<file path="config.mk">
export PLATFORM = ihp-sg13g2
export DESIGN_NAME = video_timing_gen
export DESIGN_NICKNAME = d
export VERILOG_FILES = /design/src/rtl/vtg_pkg.sv /design/src/rtl/vtg_axis_counter.sv /design/src/rtl/video_timing_gen.sv
export SDC_FILE = /design/constraint.sdc
export NUM_CORES = 1
export LEC_CHECK = 0
export BUFFER_PORTS_ARGS = -buffer_cell sg13g2_buf_4
export CAP_MARGIN = 40
export CORE_ASPECT_RATIO = 0.8
export CORE_MARGIN = 17
export CORE_UTILIZATION = 51
export DETAILED_ROUTE_END_ITERATION = 16
export GPL_TIMING_DRIVEN = 0
export PLACE_DENSITY = 0.76
export SYNTH_ARGS = -nofsm -noshare
export SYNTH_HDL_FRONTEND = slang
export SYNTH_SLANG_ARGS = --single-unit
</file>
<file path="constraint.sdc">
create_clock -name clk_in -period 1.5 [get_ports clk_in]
set_clock_uncertainty 0.1 [all_clocks]
set_input_delay 0.15 -clock clk_in [delete_from_list [all_inputs] [get_ports clk_in]]
set_output_delay 0.15 -clock clk_in [all_outputs]
set_load 0.1 [all_outputs]
</file>
<file path="src/rtl/vtg_pkg.sv">
// vtg_pkg: shared 640x480@60 raster constants, colour-bar table
// and the region-total helper used by the video timing generator.
package vtg_pkg;

  localparam int VTG_H_ACTIVE = 640;
  localparam int VTG_H_FP     = 16;
  localparam int VTG_H_SYNC   = 96;
  localparam int VTG_H_BP     = 48;
  localparam int VTG_V_ACTIVE = 480;
  localparam int VTG_V_FP     = 10;
  localparam int VTG_V_SYNC   = 2;
  localparam int VTG_V_BP     = 33;
  localparam int VTG_CW       = 12;

  function automatic int vtg_total(
    input int act,
    input int fp,
    input int sync,
    input int bp
  );
    return act + fp + sync + bp;
  endfunction

  // bars left to right: white yellow cyan green magenta red blue black
  function automatic logic [23:0] vtg_bar_rgb(
    input logic [2:0] idx
  );
    logic [23:0] c;
    unique case (idx)
      3'd0: c = 24'hffffff;
      3'd1: c = 24'hffff00;
      3'd2: c = 24'h00ffff;
      3'd3: c = 24'h00ff00;
      3'd4: c = 24'hff00ff;
      3'd5: c = 24'hff0000;
      3'd6: c = 24'h0000ff;
      3'd7: c = 24'h000000;
    endcase
    return c;
  endfunction

endpackage

</file>
<file path="src/rtl/vtg_axis_counter.sv">
// vtg_axis_counter: one raster axis (active, FP, sync, BP).
// Ports: clk_in, reset (async high), step -> count, wrap, active, sync.
module vtg_axis_counter
  import vtg_pkg::*;
#(
  parameter int ACTIVE = 640,
  parameter int FP     = 16,
  parameter int SYNC   = 96,
  parameter int BP     = 48,
  parameter int CW     = 12
) (
  input  logic          clk_in,
  input  logic          reset,
  input  logic          step,
  output logic [CW-1:0] count,
  output logic          wrap,
  output logic          active,
  output logic          sync
);

  localparam int TOTAL   = vtg_total(ACTIVE, FP, SYNC, BP);
  localparam int SYNC_LO = ACTIVE + FP;
  localparam int SYNC_HI = ACTIVE + FP + SYNC;
  localparam logic [CW-1:0] LAST = CW'(TOTAL - 1);

  always_ff @(posedge clk_in or posedge reset) begin
    if (reset) begin
      count <= '0;
    end else if (step) begin
      count <= wrap ? '0 : count + 1'b1;
    end
  end

  // compare in 32 bits: region edges may equal 2**CW
  assign wrap   = (count == LAST);
  assign active = (int'(count) < ACTIVE);
  assign sync   = (int'(count) >= SYNC_LO)
               && (int'(count) < SYNC_HI);

endmodule

</file>
<file path="src/rtl/video_timing_gen.sv">
// video_timing_gen: parametrised raster timing for the ADV7513 path.
// Ports: clk_in, reset, enable -> pix_x/pix_y, de, hsync, vsync,
//   line_start, frame_start, frame_count, rgb (VTG_PATTERN_EN only).
module video_timing_gen
  import vtg_pkg::*;
#(
  parameter int H_ACTIVE = VTG_H_ACTIVE,
  parameter int H_FP     = VTG_H_FP,
  parameter int H_SYNC   = VTG_H_SYNC,
  parameter int H_BP     = VTG_H_BP,
  parameter int V_ACTIVE = VTG_V_ACTIVE,
  parameter int V_FP     = VTG_V_FP,
  parameter int V_SYNC   = VTG_V_SYNC,
  parameter int V_BP     = VTG_V_BP,
  parameter bit HS_POL   = 1'b0,
  parameter bit VS_POL   = 1'b0,
  parameter int CW       = VTG_CW
) (
  input  logic          clk_in,
  input  logic          reset,
  input  logic          enable,
  output logic [CW-1:0] pix_x,
  output logic [CW-1:0] pix_y,
  output logic          de,
  output logic          hsync,
  output logic          vsync,
  output logic          line_start,
  output logic          frame_start,
  output logic [15:0]   frame_count
`ifdef VTG_PATTERN_EN
  ,
  output logic [23:0]   rgb
`endif
);

  localparam int H_TOTAL =
    vtg_total(H_ACTIVE, H_FP, H_SYNC, H_BP);
  localparam int V_TOTAL =
    vtg_total(V_ACTIVE, V_FP, V_SYNC, V_BP);

  if (H_TOTAL > (1 << CW)) begin : g_h_chk
    $error("H_TOTAL does not fit in CW");
  end
  if (V_TOTAL > (1 << CW)) begin : g_v_chk
    $error("V_TOTAL does not fit in CW");
  end

  logic [CW-1:0] h;
  logic [CW-1:0] v;
  logic          h_wrap;
  logic          v_wrap;
  logic          h_act;
  logic          v_act;
  logic          h_sync;
  logic          v_sync;
  logic          v_step;

  assign v_step = enable & h_wrap;

  vtg_axis_counter #(
    .ACTIVE (H_ACTIVE),
    .FP     (H_FP),
    .SYNC   (H_SYNC),
    .BP     (H_BP),
    .CW     (CW)
  ) u_h (
    .clk_in (clk_in),
    .reset  (reset),
    .step   (enable),
    .count  (h),
    .wrap   (h_wrap),
    .active (h_act),
    .sync   (h_sync)
  );

  vtg_axis_counter #(
    .ACTIVE (V_ACTIVE),
    .FP     (V_FP),
    .SYNC   (V_SYNC),
    .BP     (V_BP),
    .CW     (CW)
  ) u_v (
    .clk_in (clk_in),
    .reset  (reset),
    .step   (v_step),
    .count  (v),
    .wrap   (v_wrap),
    .active (v_act),
    .sync   (v_sync)
  );

  // outputs mirror the counter state seen at this edge
  always_ff @(posedge clk_in or posedge reset) begin
    if (reset) begin
      pix_x       <= '0;
      pix_y       <= '0;
      de          <= 1'b0;
      hsync       <= ~HS_POL;
      vsync       <= ~VS_POL;
      line_start  <= 1'b0;
      frame_start <= 1'b0;
      frame_count <= '0;
    end else begin
      line_start  <= 1'b0;
      frame_start <= 1'b0;
      if (enable) begin
        pix_x       <= h;
        pix_y       <= v;
        de          <= h_act & v_act;
        hsync       <= h_sync ? HS_POL : ~HS_POL;
        vsync       <= v_sync ? VS_POL : ~VS_POL;
        line_start  <= (h == '0);
        frame_start <= (h == '0) && (v == '0);
        if (h_wrap && v_wrap) begin
          frame_count <= frame_count + 16'd1;
        end
      end
    end
  end

`ifdef VTG_PATTERN_EN
  // narrow rasters get 1-pixel bars; the last bar soaks up the rest
  localparam int BAR_W =
    (H_ACTIVE / 8 < 1) ? 1 : H_ACTIVE / 8;

  logic [2:0] bar_idx;

  always_comb begin
    bar_idx = 3'd7;
    if (int'(h) / BAR_W < 7) begin
      bar_idx = 3'(int'(h) / BAR_W);
    end
  end

  always_ff @(posedge clk_in or posedge reset) begin
    if (reset) begin
      rgb <= '0;
    end else if (enable) begin
      rgb <= (h_act & v_act) ? vtg_bar_rgb(bar_idx) : '0;
    end
  end
`endif

endmodule

</file>
# Word level (Yosys, flattened, before mapping)
# Cells that the tools add are included.
# W data, S select, Z words.
[classes]
n_eq_ne = 2
bitwise_logic = 2
n_reduce_logical = 7
n_mux = 6
addsub = 3
magnitude_cmp = 6
[op_table]
columns = ["op", "count"]
rows = [
  ["$add A12 B1 Y12 const B", 2],
  ["$eq A12 B10 Y1 const B", 2],
  ["$logic_not A12 Y1", 2],
  ["$lt A12 B10 Y1 const B", 2],
  ["$lt A12 B9 Y1 const B", 2],
  ["$mux W12", 2],
  ["$add A16 B1 Y16 const B", 1],
  ["$ge A12 B10 Y1 const B", 1],
  ["$ge A12 B9 Y1 const B", 1],
  ["$logic_and A1 B1 Y1", 4],
  ["$mux W1", 4],
  ["$and A1 B1 Y1", 2],
  ["$reduce_and A2 Y1", 1],
]
[totals]
out_inout_bits = 45
reg_bits = 69

# Logic depth before layout (Yosys ltp)
[logic_depth]
depth_word = 3
depth_mapped = 8
ltp_nobuf = 5

# Cells and area by module
# A second synthesis with hierarchy kept.
[hier_totals]
cells_unflattened = 251
area_unflattened_um2 = 5481.3
[by_module_without_submodules]
columns = ["mod", "n_inst", "area_per_inst_um2", "cells_each"]
rows = [
  ["video_timing_gen", 1, 3336.7, 133],
  ["vtg_axis_counter at u_v", 1, 1086.8, 62],
  ["vtg_axis_counter at u_h", 1, 1057.8, 56],
]

# Least setup slack after synthesis
# OpenSTA, ideal clock, no wires.
[synth_timing]
path_type = "register to register"
start = "register frame_count[0]"
end = "register frame_count[15]"
n_path_buf = 1
setup_slack_ns = -0.190
arrival_ns = 1.453
synth_period_minus_slack_ns = 1.690
path_stages_with_launch = 7
t_required_ns = 1.263
setup_time_ns = 0.137
cell_sequence = "dfrbpq_1 and3_1 and4_1 buf_1 and4_1 nand4_1 xnor2_1"
[synth_between]
elab_chain_cells = 1
[synth_rtl]
columns = ["item", "line", "rtl"]
rows = [
  ["start, declared", "video_timing_gen.sv:29", "output logic [15:0] frame_count"],
  ["start signal, assigned", "video_timing_gen.sv:115", "frame_count <= frame_count + 16'd1;"],
  ["$add A16 B1 Y16", "video_timing_gen.sv:115", ""],
]
# Every way passes these cells.
# A chain may end at the register's enable or synchronous reset.

# Worst setup path in the final report
[layout_timing]
start = "register u_h.count[1]"
end = "register frame_count[4]"
[layout_between]
elab_chain_cells = 3
[layout_rtl]
columns = ["item", "line", "rtl"]
rows = [
  ["start, declared", "vtg_axis_counter.sv:15", "output logic [CW-1:0] count,"],
  ["start signal, assigned", "vtg_axis_counter.sv:30", "count <= wrap ? '0 : count + 1'b1;"],
  ["$eq A12 B10 Y1", "vtg_axis_counter.sv:35", "assign wrap = (count == LAST);"],
  ["$logic_and A1 B1 Y1", "video_timing_gen.sv:114", "if (h_wrap && v_wrap) begin"],
  ["$reduce_and A2 Y1 (no source line)", "n/a", ""],
]
# Every way passes these cells.

==> reports/qor.csv <==
metric;value;unit
yosys.area.top_type_share;0.620;
p_sw;0.00106;W
route.detailed.vias_per_inst;5.94;
h-tree-depth;4;
max_cap_violations;0;
status;finished, violations left;
number_of_max_fanout_violations_in_the_final_report;1;
required;1.61;ns
antenna_left;0;
design.portCount;48;
power.density;695;nW/um2
syn_area;5460;um2
critPathKind;flip-flop to flip-flop;
violations;max-fanout violations;
via_count;2107;
drt-total-wl;9.19;mm
wl_per_cell;25.9;um
critical_path.endpoint_type;flip-flop;
pin_count_of_the_biggest_net_entering_global_routing;17;
setup_viol_count_final;0;
dominantRegCellSynth;sg13g2_dfrbpq_1;
power_frac_clock;0.278;
synthTopCellsByCount;sg13g2_dfrbpq_1 (69), sg13g2_xnor2_1 (28), sg13g2_mux2_1 (25);
max_slew_margin_vs_limit;0.902;
power.internal;0.00376;W
initial_utilization;0.545;
placementRows;23;
cts_made_buffers;17;
die_height;127;um
num_tap_cells;0;
cts-root-buf;sg13g2_buf_4;
cp_data_arrival_time;1.56;ns
number_of_global_route_vias_before_repair;2251;
dr.pass1.iters;4;
dp_cells;309;
clk_path_buf_depth;2;
fin_total_pwr;0.00482;W
clk_pin_slew_worst_paths;0.03;ns
final-seq-area;3400;um2
timing.final.crit_period;1.44;ns
min-delay-path-class;input port to flip-flop;
syn_nets;249;
timing.critical_path.slowest_stage_cell;sg13g2_dfrbpq_2;
core_area;10000;um2
switching_share;0.220;
synth_top_cells_by_area;sg13g2_dfrbpq_1 (62%), sg13g2_mux2_1 (8.3%), sg13g2_xnor2_1 (7.4%), sg13g2_nand2_1 (2.5%), sg13g2_nand3_1 (2.2%);
power_frac_seq;0.588;
min_period_over_period;0.962;
synth.ff_latch_count;69;
non_filler_cells_in_the_finished_layout;355;
initial_antenna_violation_count;0;
area.growth.synth_to_final;27.1;%
timing.critical_path.fanout_max;8;
final.setup.tns;0;ns
globalRouteTotalUtil;0.0688;
io_buffer_count;46;
chipWidth;150;um
vdd_ir_drop_max;8860;uV
r2r_setup_slack;0.06;ns
pre_cts_ws;-0.445;ns
n_antenna_cell;0;
grt_first_pass_wirelength;14.5;mm
achievable-frequency;693;MHz
postLayoutCoreUtil;0.693;
worstSkewPairLatency;0.33;ns
netlist_instances;246;
syn_avg_cell_area;22.2;um2
p_leak;246;nW
grt.overflow.total;0;
timing_hold_violations_final;0;
drc;0;
yosysSeqAreaShare;0.620;
critical_path.cell_chain;and4_1, and3_2, and4_1, buf_8, buf_8, buf_4, nand3_1, xnor2_1;
final_replace_weighted_congestion;0.472;
drive_gt1_frac;0.254;
cell_with_the_most_instances_after_synthesis;sg13g2_dfrbpq_1;
number_of_fill_cells_in_the_layout;447;
tritoncts;built;
drtIter0Drc;131;
final-max-slew-violation-count;0;
post_synth_num_cell_types;27;
fin_ws;0.0570;ns
area_of_combinational_cells_with_multiple_inputs;1950;um2
worstMarginPinSlew;0.245;ns
yosysTopAreaCell;sg13g2_dfrbpq_1;
dp.final_hpwl;6.56;mm
ys.warnings.count;1;
setup.worst_path.start_class;flip-flop;
cpPeakStageDelay;0.21;ns
clock_sinks;69;
design.die.area;18900;um2
final_nets;349;
share_comb_of_total_power;0.134;
## worst paths after layout
check | from | endpoint | cells after the start
worst max-delay path | u_h.count[1] | frame_count[4] | 8
worst min-delay path | enable | pix_x[2] | 3
worst max register to register | u_h.count[1] | frame_count[4] | 8
worst min register to register | frame_count[15] | frame_count[15] | 1
max in group asynchronous | reset | frame_count[14] | 6
min in group asynchronous | reset | u_v.count[4] | 4
## stage by stage
stage,hold slack [ns],area [um2]
finish,0.0339,6940
global route,0.00701,6940
CTS,0.0223,6820
detailed placement,0.177,6260
global placement,0.173,6130
floorplan,0.174,5460
## timing repair
| item | CTS | global route |
|---|---|---|
| hold endpoints to repair | 6 | 0 |
| pin swaps | 5 | 4 |
| gates cloned | 0 | 0 |
| gates resized for setup | 14 | 5 |
| setup buffers | 5 | 12 |
| hold buffers | 1 | 0 |
| endpoints found under the setup margin | 22 | 13 |
## worst max-delay path, delay by kind of cell (launching register included)
family,cells,cell delay (ns)
xor+xnor,1,0.10
buf+inv,3,0.27
simple gates,4,0.64
flops,1,0.21
## routing by layer
layer   vias to the layer above  wire length [um]  global-route usage
Metal3                       24              4060               0.112
Metal4                        0               100                   0
Metal1                     1123                 -                   -
Metal5                        -                 0                   0
Metal2                      960              5030               0.169
## sequential cells by signal (all words and copies together) (netlist names)
signal / count
frame_count: 16
pix_x: 12
pix_y: 12
u_h.count: 12
u_v.count: 12
de: 1
frame_start: 1
hsync: 1
line_start: 1
vsync: 1
## placed cells by master, fill, tap and decap left out, drive strengths merged
cell type / instances
a21o: 1
a21oi: 2
a22oi: 1
and2: 6
and3: 4
and4: 6
buf: 105
dfrbpq: 69
dlygate4sd3: 1
inv: 23
mux2: 25
nand2: 19
nand2b: 1
nand3: 13
nand4: 10
nor2: 6
nor2b: 1
nor3: 8
nor4: 6
o21ai: 10
or2: 2
or4: 2
xnor2: 28
xor2: 6
## final cells by class
cell class	count	area share
clock inverter	11	0.00863
inverter	12	0.00968
buffer	8	0.0180
clock buffer	17	0.0565
multi-input combinational	157	0.281
timing repair buffer	81	0.137
sequential	69	0.490
## cell families after synthesis
logic type                share of synthesized area
muxes                                        0.0831
and+or+nand+nor                               0.151
AOI/OAI and AO/OA                            0.0243
DFF                                           0.620
buffers and inverters                        0.0319
xor gates and xnor gates                     0.0905
## power groups by stage
| stage | Combinational [W] | Sequential (W) | Clock (W) |
|---|---|---|---|
| after floorplan | 0.000174 | 0.00311 | 0 |
| after global placement | 0.000598 | 0.00285 | 0 |
| after detailed placement | 0.000616 | 0.00285 | 0 |
| after CTS | 0.000623 | 0.00283 | 0.00136 |
| after global routing | 0.000683 | 0.00285 | 0.00145 |
| final | 0.000646 | 0.00284 | 0.00134 |
No activity file was read; power rests on OpenSTA's default activity.
